`src/rtl/mac_pipe_param.sv`:
```
// Three-stage multiply-add pipeline: single-shot A*B+C or saturating
// accumulation of A*B, with selectable signed/unsigned arithmetic.
module mac_pipe_param #(
  parameter int WIDTH     = 8,
  parameter int ACC_GUARD = 4,
  parameter int SIGNED    = 0
) (
  input  logic                           clk,
  input  logic                           reset,
  input  logic                           in_valid,
  input  logic [WIDTH-1:0]               A,
  input  logic [WIDTH-1:0]               B,
  input  logic [WIDTH-1:0]               C,
  input  logic                           mode,
  input  logic                           acc_clear,
  output logic [2*WIDTH+ACC_GUARD-1:0]   DATA_OUT,
  output logic                           out_valid,
  output logic                           overflow
);

  localparam int   PW  = 2 * WIDTH;
  localparam int   AW  = PW + ACC_GUARD;
  localparam logic SGN = (SIGNED != 0) ? 1'b1 : 1'b0;

  function automatic logic [AW-1:0] ext_c(input logic [WIDTH-1:0] x);
    return {{(AW-WIDTH){SGN & x[WIDTH-1]}}, x};
  endfunction

  function automatic logic [AW-1:0] ext_p(input logic [PW-1:0] x);
    return {{ACC_GUARD{SGN & x[PW-1]}}, x};
  endfunction

  // Out of range when the guard bit of the widened sum disagrees with the result.
  function automatic logic sat_detect(input logic [AW:0] s);
    if (SGN) begin
      return s[AW] ^ s[AW-1];
    end else begin
      return s[AW];
    end
  endfunction

  function automatic logic [AW-1:0] sat_clamp(input logic [AW:0] s);
    if (!sat_detect(s)) begin
      return s[AW-1:0];
    end else if (SGN) begin
      return s[AW] ? {1'b1, {(AW-1){1'b0}}} : {1'b0, {(AW-1){1'b1}}};
    end else begin
      return {AW{1'b1}};
    end
  endfunction

  logic             v1_r, m1_r, clr1_r;
  logic [WIDTH-1:0] a1_r, b1_r, c1_r;
  logic             v2_r, m2_r, clr2_r;
  logic [PW-1:0]    p2_r;
  logic [WIDTH-1:0] c2_r;
  logic [AW-1:0]    acc_r;

  logic [PW-1:0]    a_x_s, b_x_s, prod_s;
  logic [AW-1:0]    p_ext_s, c_ext_s, base_s, single_s, clamp_s;
  logic [AW:0]      sum_s;
  logic             sat_s;

  // Stage 1: capture the incoming sample.
  always_ff @(posedge clk) begin
    if (reset) begin
      v1_r   <= 1'b0;
      m1_r   <= 1'b0;
      clr1_r <= 1'b0;
      a1_r   <= {WIDTH{1'b0}};
      b1_r   <= {WIDTH{1'b0}};
      c1_r   <= {WIDTH{1'b0}};
    end else begin
      v1_r   <= in_valid;
      m1_r   <= mode;
      clr1_r <= acc_clear;
      a1_r   <= A;
      b1_r   <= B;
      c1_r   <= C;
    end
  end

  // Multiply on operands pre-extended to the product width; the low PW bits
  // are the exact product in either signedness.
  always_comb begin
    a_x_s  = {{WIDTH{SGN & a1_r[WIDTH-1]}}, a1_r};
    b_x_s  = {{WIDTH{SGN & b1_r[WIDTH-1]}}, b1_r};
    prod_s = a_x_s * b_x_s;
  end

  // Stage 2: register the product alongside the delayed sideband.
  always_ff @(posedge clk) begin
    if (reset) begin
      v2_r   <= 1'b0;
      m2_r   <= 1'b0;
      clr2_r <= 1'b0;
      p2_r   <= {PW{1'b0}};
      c2_r   <= {WIDTH{1'b0}};
    end else begin
      v2_r   <= v1_r;
      m2_r   <= m1_r;
      clr2_r <= clr1_r;
      p2_r   <= prod_s;
      c2_r   <= c1_r;
    end
  end

  // Stage 3 datapath: single-shot sum and saturating accumulate candidate.
  always_comb begin
    p_ext_s  = ext_p(p2_r);
    c_ext_s  = ext_c(c2_r);
    single_s = p_ext_s + c_ext_s;
    if (clr2_r) begin
      base_s = c_ext_s;
    end else begin
      base_s = acc_r;
    end
    sum_s   = {SGN & base_s[AW-1], base_s} + {SGN & p_ext_s[AW-1], p_ext_s};
    sat_s   = sat_detect(sum_s);
    clamp_s = sat_clamp(sum_s);
  end

  // Stage 3: result, accumulator and sticky overflow registers.
  always_ff @(posedge clk) begin
    if (reset) begin
      out_valid <= 1'b0;
      DATA_OUT  <= {AW{1'b0}};
      acc_r     <= {AW{1'b0}};
      overflow  <= 1'b0;
    end else if (v2_r) begin
      out_valid <= 1'b1;
      if (m2_r) begin
        DATA_OUT <= clamp_s;
        acc_r    <= clamp_s;
        if (sat_s) begin
          overflow <= 1'b1;
        end else if (clr2_r) begin
          overflow <= 1'b0;
        end else begin
          overflow <= overflow;
        end
      end else begin
        DATA_OUT <= single_s;
      end
    end else begin
      out_valid <= 1'b0;
    end
  end

endmodule

```
`config.mk`:
```
export PLATFORM = ihp-sg13g2
export DESIGN_NAME = mac_pipe_param
export DESIGN_NICKNAME = d
export VERILOG_FILES = /design/src/rtl/mac_pipe_param.sv
export SDC_FILE = /design/constraint.sdc
export NUM_CORES = 1
export LEC_CHECK = 0
export BUFFER_PORTS_ARGS = -buffer_cell sg13g2_buf_2
export CORE_MARGIN = 20
export CORE_UTILIZATION = 30
export CTS_CLUSTER_SIZE = 8
export DETAILED_ROUTE_END_ITERATION = 8
export PLACE_DENSITY = 0.52
export REMOVE_ABC_BUFFERS = 1
export SLEW_MARGIN = 15
export SYNTH_ARGS = -nofsm -noshare
export SYNTH_HDL_FRONTEND = slang
export SYNTH_SLANG_ARGS = --single-unit
```
`constraint.sdc`:
```
create_clock -name clk -period 7.8 [get_ports clk]
set_clock_uncertainty 0.2 [all_clocks]
set_input_delay 0.39 -clock clk [delete_from_list [all_inputs] [get_ports clk]]
set_output_delay 0.39 -clock clk [all_outputs]
set_load 0.005 [all_outputs]
```
== Yosys cells after proc, flatten, opt, wreduce, memory -nomap -nowiden ==
Cells that the tools add are included.
Widths: inputs -> output; s select.

* Register bits: 96
* Latch bits: 0
* Bits in writable memories: 0
* Bits in read-only memories: 0
* Input bits: 29
* Logic and storage cells: 27
* Memories: 0

* Add/subtract/negate cells: 2
* $mul: 1
* Div/mod/pow operators: 0
* $lt $le $gt $ge: 0
* Equal/unequal tests: 0
* Shift-type cells: 0
* Muxes and demuxes: 6
* Bitwise operators: 0
* Reduce and logical (&&, ||, !) cells: 3

{| class="wikitable"
|+ Operator list
! kind !! count
|-
| $mux 20 || 3
|-
| $add 20x16->21 || 1
|-
| $add 16x8->17 || 1
|-
| $mul 8x8->16 || 1
|-
| $mux 1 || 3
|-
| $reduce_and 3->1 || 1
|-
| $reduce_and 2->1 || 1
|-
| $reduce_bool 2->1 || 1
|}

== Depth between registers and ports, before layout ==
Gate-level depths: netlist of run 1.

* Word-level depth: 4
* Depth in mapped cells: 23
* Mapped depth without buffers: 18

== Least setup slack after synthesis of run 1 ==
Ideal clock, no wire load.

* Kind: flip-flop to flip-flop
* From: reg b1_r[3]
* To: reg p2_r[15]
* Library setup time: 0.126 ns
* Arrival: 2.557 ns
* Data required time: 7.474 ns
* Slack: 4.917 ns
* Stages on the path, launching flop included: 20
* Buffers on the path: 1
* Cells stage by stage: dfrbpq_1 buf_16 nand2_2 xor2_1 xor2_1 xnor2_1 mux2_2 and4_2 nor3_2 o21ai_1 a221oi_1 a221oi_1 nand3_1 nand2b_2 a22oi_1 nand2b_1 o21ai_1 nor4_2 o21ai_1 a21oi_1

* Cells in the longest elaborated chain, start to end: 1

{| class="wikitable"
|+ Ends and longest elaborated chain
! what !! line !! RTL
|-
| from (decl) || 53 || <nowiki>logic [WIDTH-1:0] a1_r, b1_r, c1_r;</nowiki>
|-
| from (signal assigned) || 71 || <nowiki>b1_r <= {WIDTH{1'b0}};</nowiki>
|-
| $mul 8x8->16 || 88 || <nowiki>prod_s = a_x_s * b_x_s;</nowiki>
|-
| to (signal assigned) || 97 || <nowiki>p2_r <= {PW{1'b0}};</nowiki>
|-
| to (signal assigned) || 103 || <nowiki>p2_r <= prod_s;</nowiki>
|-
| to (decl) || 55 || <nowiki>logic [PW-1:0] p2_r;</nowiki>
|}

No other way between the ends.
A chain may end at the register's enable or synchronous reset.

== Worst setup path in the final report of run 1 ==
* From: reg clr2_r
* To: reg DATA_OUT[9]

* Cells in the longest elaborated chain, start to end: 4

{| class="wikitable"
|+ Ends and longest elaborated chain
! what !! line !! RTL
|-
| from (decl) || 54 || <nowiki>logic v2_r, m2_r, clr2_r;</nowiki>
|-
| from (signal assigned) || 102 || <nowiki>clr2_r <= clr1_r;</nowiki>
|-
| $mux 20 || 113 || <nowiki>if (clr2_r) begin</nowiki>
|-
| $add 20x16->21 || 118 || <nowiki>sum_s = {SGN & base_s[AW-1], base_s} + {SGN & p_ext_s[AW-1], p_ext_s};</nowiki>
|-
| $mux 20 || 43 || <nowiki>if (!sat_detect(s)) begin</nowiki>
|-
| $mux 20 || 132 || <nowiki>if (m2_r) begin</nowiki>
|-
| to (signal assigned) || 127 || <nowiki>DATA_OUT <= {AW{1'b0}};</nowiki>
|-
| to (signal assigned) || 133 || <nowiki>DATA_OUT <= clamp_s;</nowiki>
|-
| to (signal assigned) || 143 || <nowiki>DATA_OUT <= single_s;</nowiki>
|-
| to (decl) || 16 || <nowiki>output logic [2*WIDTH+ACC_GUARD-1:0] DATA_OUT,</nowiki>
|}

No other way between the ends.

==> results of run 1 <==
-- state kept, by name (all words and copies together), names as in the netlist --
signal and cells:
out_valid 1, acc_r 20, v2_r 1, clr2_r 1
DATA_OUT 20, clr1_r 1, overflow 1, a1_r 8
c1_r 8, b1_r 8, m2_r 1, c2_r 8
v1_r 1, m1_r 1, p2_r 16
-- cells by family after synthesis --
family | after synthesis | share of synthesized area
buf+inv | 118 | 0.0755
flops | 96 | 0.332
other cells | 1 | 0.000513
mux | 10 | 0.0131
compound gates | 255 | 0.181
simple gates | 426 | 0.255
xor+xnor | 139 | 0.143
-- metrics by stage --
step           std cells  power, mW   util
3_5_place_dp        1163      0.850  0.323
5_1_grt             1182       1.36  0.340
2_1_floorplan       1057      0.809      -
3_3_place_gp        1163      0.848  0.323
4_1_cts             1180       1.32  0.339
6_report            1182       1.31  0.340
-- layout make-up --
| class | instances | share of cell area |
|---|---|---|
| Multi-Input combinational cell | 830 | 0.536 |
| Sequential cell | 96 | 0.301 |
| Timing Repair Buffer | 108 | 0.0572 |
| Clock buffer | 17 | 0.0480 |
| Tie cell | 96 | 0.0447 |
| Inverter | 35 | 0.0122 |
-- cells in the final DEF, fill, tap and decap left out, types with 22 or more instances in the layout --
| cell | n |
|---|---|
| o21ai_1 | 112 |
| nand2_1 | 107 |
| nor2_1 | 98 |
| dfrbpq_1 | 96 |
| tiehi | 96 |
| xnor2_1 | 95 |
| a21oi_1 | 71 |
| nor2b_1 | 62 |
| buf_1 | 56 |
| buf_2 | 50 |
| xor2_1 | 44 |
| inv_1 | 35 |
| and2_1 | 34 |
| a22oi_1 | 31 |
| or2_1 | 27 |
| nor3_1 | 26 |
| a221oi_1 | 22 |
-- worst paths after layout --
path	end	slack (ns)	depth (start not counted)
setup / recovery	DATA_OUT[9]	4.33	20
hold / removal	a1_r[0]	0.03	2
setup reg to reg	DATA_OUT[9]	4.33	20
hold reg to reg	c2_r[2]	0.06	1
-- per-layer routing --
layer,share of wire,global-route usage,vias to the layer above
Metal5,0,0,-
Metal4,0.013,0.00105,0
Metal3,0.47,0.0928,73
Metal2,0.52,0.127,3105
Metal1,-,-,3730
-- power groups by stage --
stage,Combinational (mW),Clock (mW),Sequential (mW)
after floorplan,0.0973,0,0.711
after global placement,0.137,0,0.711
after detailed placement,0.139,0,0.711
after CTS,0.140,0.477,0.705
after global routing,0.157,0.495,0.707
final,0.141,0.464,0.705
==> results.yml, run 1 <==
power:
  peakVddDrop_v: 0.00126
  combPwrFrac: 0.107
  power.share.sequential: 0.538
  net-switching-power_mw: 0.250
  swShare: 0.191
  internal-power_mw: 1.06
  power_density_nw_per_um2: 83.9
  p_clk_frac: 0.354
  p_leak_nw: 1940
place:
  placed_area_um2: 14800
  gp_congestion: 0.485
  preCtsSetupSlack_ns: 4.34
  dpl.hpwl_um: 21300
  portBuffers: 50
routing:
  drtIter0Drc: 298
  vias: 6908
  wl_metal4_um: 351
  drc: 0
  routedWlPerCell_um: 22.6
  ant_nets: 0
  wl_um: 26700
  wl_metal2_um: 13900
  dr.pass1.iters: 4
  avgViaCountPerCell: 5.84
  metal3WireLength_um: 12500
clock_tree:
  hold_buffers: 0
  cts-root-buf: "buf_8"
  clkSinkCount: 96
  clk_latency_ns: 0.31
  cts_resized: 0
  cts_tree: "done"
  htree_levels: 4
  path_clk_slew_ns: 0.03
  numCtsBuffers: 17
  clockBufferDepth: 2
  postCtsSetupRepairBufs: 0
synthesis:
  ys_ff_latch: 96
  yosysTopAreaCell: "dfrbpq_1"
  seq_area_frac_synth: 0.332
  syn_inst: 1045
  synth_ff_type: "dfrbpq_1"
  syn_avg_cell_area_um2: 13.5
  synth_top_area_share: 0.332
  yosysWarnings: 1
  yosysUniqueCellTypes: 41
  synthTopCellsByCount: "o21ai_1, nand2_1, nor2_1"
  syn_area_um2: 14100
  synth.most_common_cell: "o21ai_1"
  ys_top_cells_by_area: "dfrbpq_1, xnor2_1, o21ai_1"
global_route:
  antenna_found_initial: 0
  grt_max_degree: 17
  grt_usage: 0.0544
  grt_pass1_wl_um: 42900
  grt_pass1_vias: 7141
  grt_overflow: 0
die:
  die_x_um: 257
  start_util: 0.308
  die_area_um2: 66100
  ios: 51
  die_h_um: 257
  coreArea_um2: 45900
  well_tap_count: 0
  num_rows: 56
critical_path:
  cp.required_ns: 7.78
  cpPeakStageDelay_ns: 0.29
  crit_chain: "buf_1 > mux2_1 > xnor2_1 > nor3_1 > a221oi_1 > o21ai_1 > a21oi_1 > nor2_1 > o21ai_1 > a21oi_1 > a22oi_1 > o21ai_1 > and2_1 > nand2b_1 > inv_1 > nor2_1 > buf_1 > a22oi_1 > a21oi_1 > nor2_1"
  critPathKind: "reg2reg"
  crit_start: "clr2_r"
  crit_fanout: 8
  worstSetupStartpointType: "register"
  r2r-start: "clr2_r"
  cp_slowest_cell: "mux2_1"
  crit_buf_inv: 3
  worstSetupEndpointType: "register"
  critPathTopFamily: "compound AO/OA/AOI/OAI gates"
  critPathArrivalTime_ns: 3.45
final_layout:
  syn_to_final_growth_pct: 10.3
  multi_input_area_um2: 8370
  antennaDiodeCount: 0
  register_area_um2: 4700
  final_area_um2: 15600
  final.fill_count: 3117
  fin_nets: 1213
  drive_above_1_share: 0.0711
timing:
  fmax_ghz: 0.288
  whs_ns: 0.0336
  setup_ws_ns: 4.33
  period_share: 0.445
  tightest_slew_ns: 0.354
  drv_fanout: 1
  hold_viol_final: 0
  max_slew_margin: 0.859
  post-route-min-period_ns: 3.47
  final_max_slew_viol_count: 0
  tns_ns: 0
  setup_viol: 0
  grt_setup_unrepaired: "no"
run_status:
  status: "complete, but fails checks"
  violations: "fanout limit"
worst_hold_path:
  hp-start: "A[0]"
  min_path_type: "in2reg"
flow_run:
  maxCapViolations: 0
(Power assumes the default switching activity.)
==> run 2, diff against run 1 <==
==> constraint.sdc (replaced) <==
create_clock -name clk -period 3.35 [get_ports clk]
set_clock_uncertainty 0.2 [all_clocks]
set_input_delay 0.1675 -clock clk [delete_from_list [all_inputs] [get_ports clk]]
set_output_delay 0.1675 -clock clk [all_outputs]
set_load 0.005 [all_outputs]
==> run 2 against run 1 <==
The flow still finishes with violations (fanout limit). Global-route usage hardly changed. Design area is 4.6% higher. First-iteration DRC count is 23% lower. Non-clock buffer count is 57 higher. Routed wire length is 0.93% lower. Sequential share of layout area is 1.3 points lower. Register-to-register slack worse by 4.1 ns. Sequential power is 130% higher. Power is 130% higher. Via count is 1.5% higher. Combinational power grew to 2.5 times the previous value. Core utilization is 1.6 points higher. Critical path type unchanged. Critical endpoint is now p2_r[15]. Largest cell class unchanged. Highest routed layer is now Metal5.
==> results.yml, run 2 (synthesized netlist as in run 1, its figures left out) <==
clock_tree:
  clk_latency_ns: 0.30
  htree_levels: 4
  clkSinkCount: 96
  numCtsBuffers: 17
  cts_tree: "done"
  clockBufferDepth: 2
  cts-root-buf: "buf_8"
  path_clk_slew_ns: 0.03
die:
  die_area_um2: 66100
  ios: 51
  coreArea_um2: 45900
  die_h_um: 257
  well_tap_count: 0
  start_util: 0.308
  die_x_um: 257
  num_rows: 56
routing:
  wl_um: 26500
  dr.pass1.iters: 4
  ant_nets: 0
  drtIter0Drc: 229
  routedWlPerCell_um: 21.4
  avgViaCountPerCell: 5.66
  vias: 7010
  drc: 0
worst_hold_path:
  holdPathStages: 3
  min_path_type: "in2reg"
global_route:
  use_metal2: 0.126
  antenna_found_initial: 0
  grt_pass1_vias: 7312
  grt_pass1_wl_um: 43200
  grt_usage: 0.0545
  grtUsagemetal4: 0
  grt_overflow: 0
  grt.metal3_usage: 0.0950
  grt_max_degree: 17
  grt.busiest_layer: "Metal2"
final_layout:
  antennaDiodeCount: 0
  final_area_um2: 16300
  fin_nets: 1270
  top_regs: "DATA_OUT: 20 flops, acc_r: 20 flops, p2_r: 16 flops"
  final.fill_count: 3048
  final_common_cell: "o21ai_1"
  syn_to_final_growth_pct: 15.4
  layout.cells.most_common_list: "o21ai_1, nand2_1, nor2_1, tiehi, xnor2_1"
  drive_above_1_share: 0.0807
flow_run:
  maxCapViolations: 0
power:
  swShare: 0.190
  combPwrFrac: 0.115
  net-switching-power_mw: 0.583
  power.share.sequential: 0.535
  power_density_nw_per_um2: 188
  p_leak_nw: 1910
  p_clk_frac: 0.350
  internal-power_mw: 2.49
  fin_total_pwr_mw: 3.07
  peakVddDrop_v: 0.00547
timing:
  drv_fanout: 1
  hold_viol_final: 0
  whs_ns: 0.0156
  final_max_slew_viol_count: 0
  tightest_slew_ns: 0.351
  setup_viol: 0
  grt_setup_unrepaired: "yes"
  fmax_ghz: 0.325
  period_share: 0.917
  post-route-min-period_ns: 3.07
  max_slew_margin: 0.860
  tns_ns: 0
place:
  gp_congestion: 0.484
  dpl.hpwl_um: 20900
  placed_area_um2: 14900
  portBuffers: 50
critical_path:
  cp.required_ns: 3.32
  crit_fanout: 7
  reg2reg_depth: 19
  critPathKind: "reg2reg"
  worstSetupStartpointType: "register"
  worstSetupEndpointType: "register"
  critPathArrivalTime_ns: 3.04
run_status:
  status: "complete, but fails checks"
  violations: "fanout limit"
## run 2: changes by cell type in the layout (fill, tap and decap cells not counted), sizes merged
cell / previous run / this run
dlygate4sd3: 2 / 31
buf: 123 / 151
## run 2: through the flow
| stage | setup WS (ns) | instances | utilization |
|---|---|---|---|
| after global routing | -0.000221 | 1239 | 0.355 |
| after global placement | 0.184 | 1174 | 0.325 |
| after detailed placement | 0.167 | 1174 | 0.325 |
| after floorplan | 0.239 | 1057 | - |
| final | 0.277 | 1239 | 0.355 |
| after CTS | 0.135 | 1222 | 0.352 |
## run 2: final timing paths
kind / start / end / slack [ns]
worst max register to register: a1_r[2] / p2_r[15] / 0.28
worst min register to register: c1_r[5] / c2_r[5] / 0.06
worst min-delay path: reset / DATA_OUT[16] / 0.02
worst max-delay path: a1_r[2] / p2_r[15] / 0.28
## run 2: repair_timing
item	CTS	global route
endpoints found under the setup margin	0	6
resized for setup	0	10
hold endpoints to repair	27	0
hold buffers	31	0
setup buffers	0	17
## run 2: worst max-delay path, cell delays in order (launching register included)
cell      delay [ns]
dfrbpq_1        0.25
nand2_2         0.07
xor2_1          0.14
xor2_1          0.24
xnor2_1         0.20
xnor2_1         0.18
xnor2_1         0.15
or2_1           0.15
a221oi_1        0.15
nand3b_1        0.13
buf_1           0.09
nand3_1         0.11
nand3_1         0.11
nand2b_2        0.05
a22oi_1         0.15
nand2b_1        0.13
o21ai_1         0.07
nor4_2          0.19
o21ai_1         0.10
a21oi_1         0.07
## run 2: power groups by stage
stage | Clock [mW] | Combinational (mW) | Sequential, mW
floorplan | 0 | 0.226 | 1.66
global placement | 0 | 0.320 | 1.66
detailed placement | 0 | 0.321 | 1.66
CTS | 1.11 | 0.344 | 1.64
global route | 1.16 | 0.397 | 1.65
finish | 1.08 | 0.353 | 1.64
## run 2: layout make-up
class                           count  area, um2  area share
Clock buffer                       17        749      0.0459
Inverter                           35        191      0.0117
Multi-Input combinational cell    830       8390       0.514
Sequential cell                    96       4710       0.288
Tie cell                           96        697      0.0427
Timing Repair Buffer              165       1590      0.0976
## run 2: per-layer routing
metal | vias up | share of wire | wire length [um]
Metal1 | 3840 | - | -
Metal3 | 75 | 0.47 | 12400
Metal2 | 3093 | 0.52 | 13700
Metal4 | 2 | 0.013 | 342
Metal5 | - | 0.00023 | 6
==> run 3, diff against run 2 <==
--- a/config.mk
+++ b/config.mk
@@ -7,10 +7,10 @@
 export LEC_CHECK = 0
 export BUFFER_PORTS_ARGS = -buffer_cell sg13g2_buf_2
 export CORE_MARGIN = 20
-export CORE_UTILIZATION = 30
+export CORE_UTILIZATION = 52
 export CTS_CLUSTER_SIZE = 8
 export DETAILED_ROUTE_END_ITERATION = 8
-export PLACE_DENSITY = 0.52
+export PLACE_DENSITY = 0.78
 export REMOVE_ABC_BUFFERS = 1
 export SLEW_MARGIN = 15
 export SYNTH_ARGS = -nofsm -noshare
==> run 3 against run 2 <==
The flow still finishes with violations (fanout limit). Flip-flop and latch count unchanged. Non-clock buffer count rose by 7. Die area shrank 36%. Clock-buffer cell count unchanged. Global-route usage up 2.6 points.
==> results.yml, run 3 (synthesized netlist as in run 1, its figures left out) <==
place:
  dpl.hpwl_um: 19300
  gp_congestion: 0.515
  portBuffers: 50
  preCtsSetupSlack_ns: 0.117
  place_inst: 1179
final_layout:
  top_regs: "DATA_OUT: 20 flops, acc_r: 20 flops, p2_r: 16 flops"
  finish.utilization: 0.626
  drive_above_1_share: 0.0835
  final_common_cell: "o21ai_1"
  fin_nets: 1277
  antennaDiodeCount: 0
  syn_to_final_growth_pct: 15.6
  layout.cells.non_filler: 1246
  layout.cells.most_common_list: "o21ai_1, nand2_1, tiehi, nor2_1, xnor2_1"
critical_path:
  critPathArrivalTime_ns: 3.12
  critPathKind: "reg2reg"
  cp.required_ns: 3.32
  worstSetupEndpointType: "register"
  worstSetupStartpointType: "register"
  reg2reg_depth: 18
  crit_fanout: 6
global_route:
  grt_pass1_vias: 6864
  antenna_found_initial: 0
  grt_usage: 0.0801
  grt_max_degree: 17
  grt_overflow: 0
  grt_pass1_wl_um: 40400
clock_tree:
  cts_tree: "done"
  path_clk_slew_ns: 0.03
  numCtsBuffers: 17
  clockBufferDepth: 2
  cts-root-buf: "buf_8"
  htree_levels: 4
  clk_latency_ns: 0.30
  clkSinkCount: 96
die:
  die_h_um: 205
  coreArea_um2: 26100
  die_area_um2: 42000
  well_tap_count: 0
  ios: 51
  die_x_um: 205
  num_rows: 42
  start_util: 0.541
timing:
  drv_fanout: 1
  setup_viol: 0
  period_share: 0.939
  hold_viol_final: 0
  max_slew_margin: 0.852
  fmax_ghz: 0.318
  tns_ns: 0
  setup_ws_ns: 0.204
  post-route-min-period_ns: 3.15
  final_max_slew_viol_count: 0
  tightest_slew_ns: 0.372
power:
  power_density_nw_per_um2: 186
  fin_total_pwr_mw: 3.04
  peakVddDrop_v: 0.00355
  p_leak_nw: 694
routing:
  wl_um: 25100
  dr.pass1.iters: 4
  metal3WireLength_um: 10600
  drc: 0
  wl_metal2_um: 13800
  avgViaCountPerCell: 5.71
  top_layer: "Metal4"
  drtIter0Drc: 386
  routedWlPerCell_um: 20.2
  wl_metal4_um: 778
  vias: 7109
  ant_nets: 0
flow_run:
  maxCapViolations: 0
worst_hold_path:
  min_path_type: "in2reg"
  holdPathStages: 4
run_status:
  violations: "fanout limit"
  status: "complete, but fails checks"
==> run 3: path summary, 6_finish.rpt <==
check	from	end	slack, ns
worst max-delay path	a1_r[3]	p2_r[15]	0.20
worst min-delay path	reset	DATA_OUT[9]	0.02
worst max register to register	a1_r[3]	p2_r[15]	0.20
worst min register to register	c1_r[4]	c2_r[4]	0.05
==> run 3: worst max-delay path, stage by stage (launching register included) <==
cell,delay (ns)
dfrbpq_1,0.24
buf_1,0.18
nand2_1,0.11
o21ai_1,0.21
xnor2_1,0.19
xnor2_1,0.13
xnor2_1,0.16
xnor2_1,0.16
or2_1,0.16
a221oi_1,0.23
a221oi_1,0.16
nand3_1,0.10
nand2b_2,0.06
a22oi_1,0.16
nand3b_1,0.12
a21oi_1,0.08
nor4_2,0.20
o21ai_1,0.10
a21oi_1,0.07
==> run 3: cell type report <==
class | instances | area, um2
tie | 96 | 697
sequential | 96 | 4710
timing repair buffer | 172 | 1600
multi-input combinational | 830 | 8410
clock buffer | 17 | 749
fill | 1395 | 9780
inverter | 35 | 191
==> run 3: per-layer routing <==
metal,GRT usage,vias up
Metal1,-,3867
Metal4,0,0
Metal2,0.206,3085
Metal5,0,-
Metal3,0.123,157
==> run 3: through the flow <==
step                instance area (um2)  hold WS (ns)
finish                            16400        0.0231
global route                      16400        0.0520
CTS                               16100        0.0199
detailed placement                14900        0.0478
global placement                  14900        0.0482
floorplan                         14000        0.0202
==> run 3: timing repair <==
item / in CTS / in global routing
endpoints found under the setup margin: 0 / 8
hold endpoints to repair: 27 / 0
setup buffers: 0 / 23
hold buffers: 27 / 0
resized for setup: 0 / 14
==> run 3: power breakdown <==
| part | internal [mW] | switching (mW) | total (mW) |
|---|---|---|---|
| registers | 1.61 | 0.0336 | 1.64 |
| logic | 0.162 | 0.190 | 0.353 |
| clock network | 0.714 | 0.335 | 1.05 |
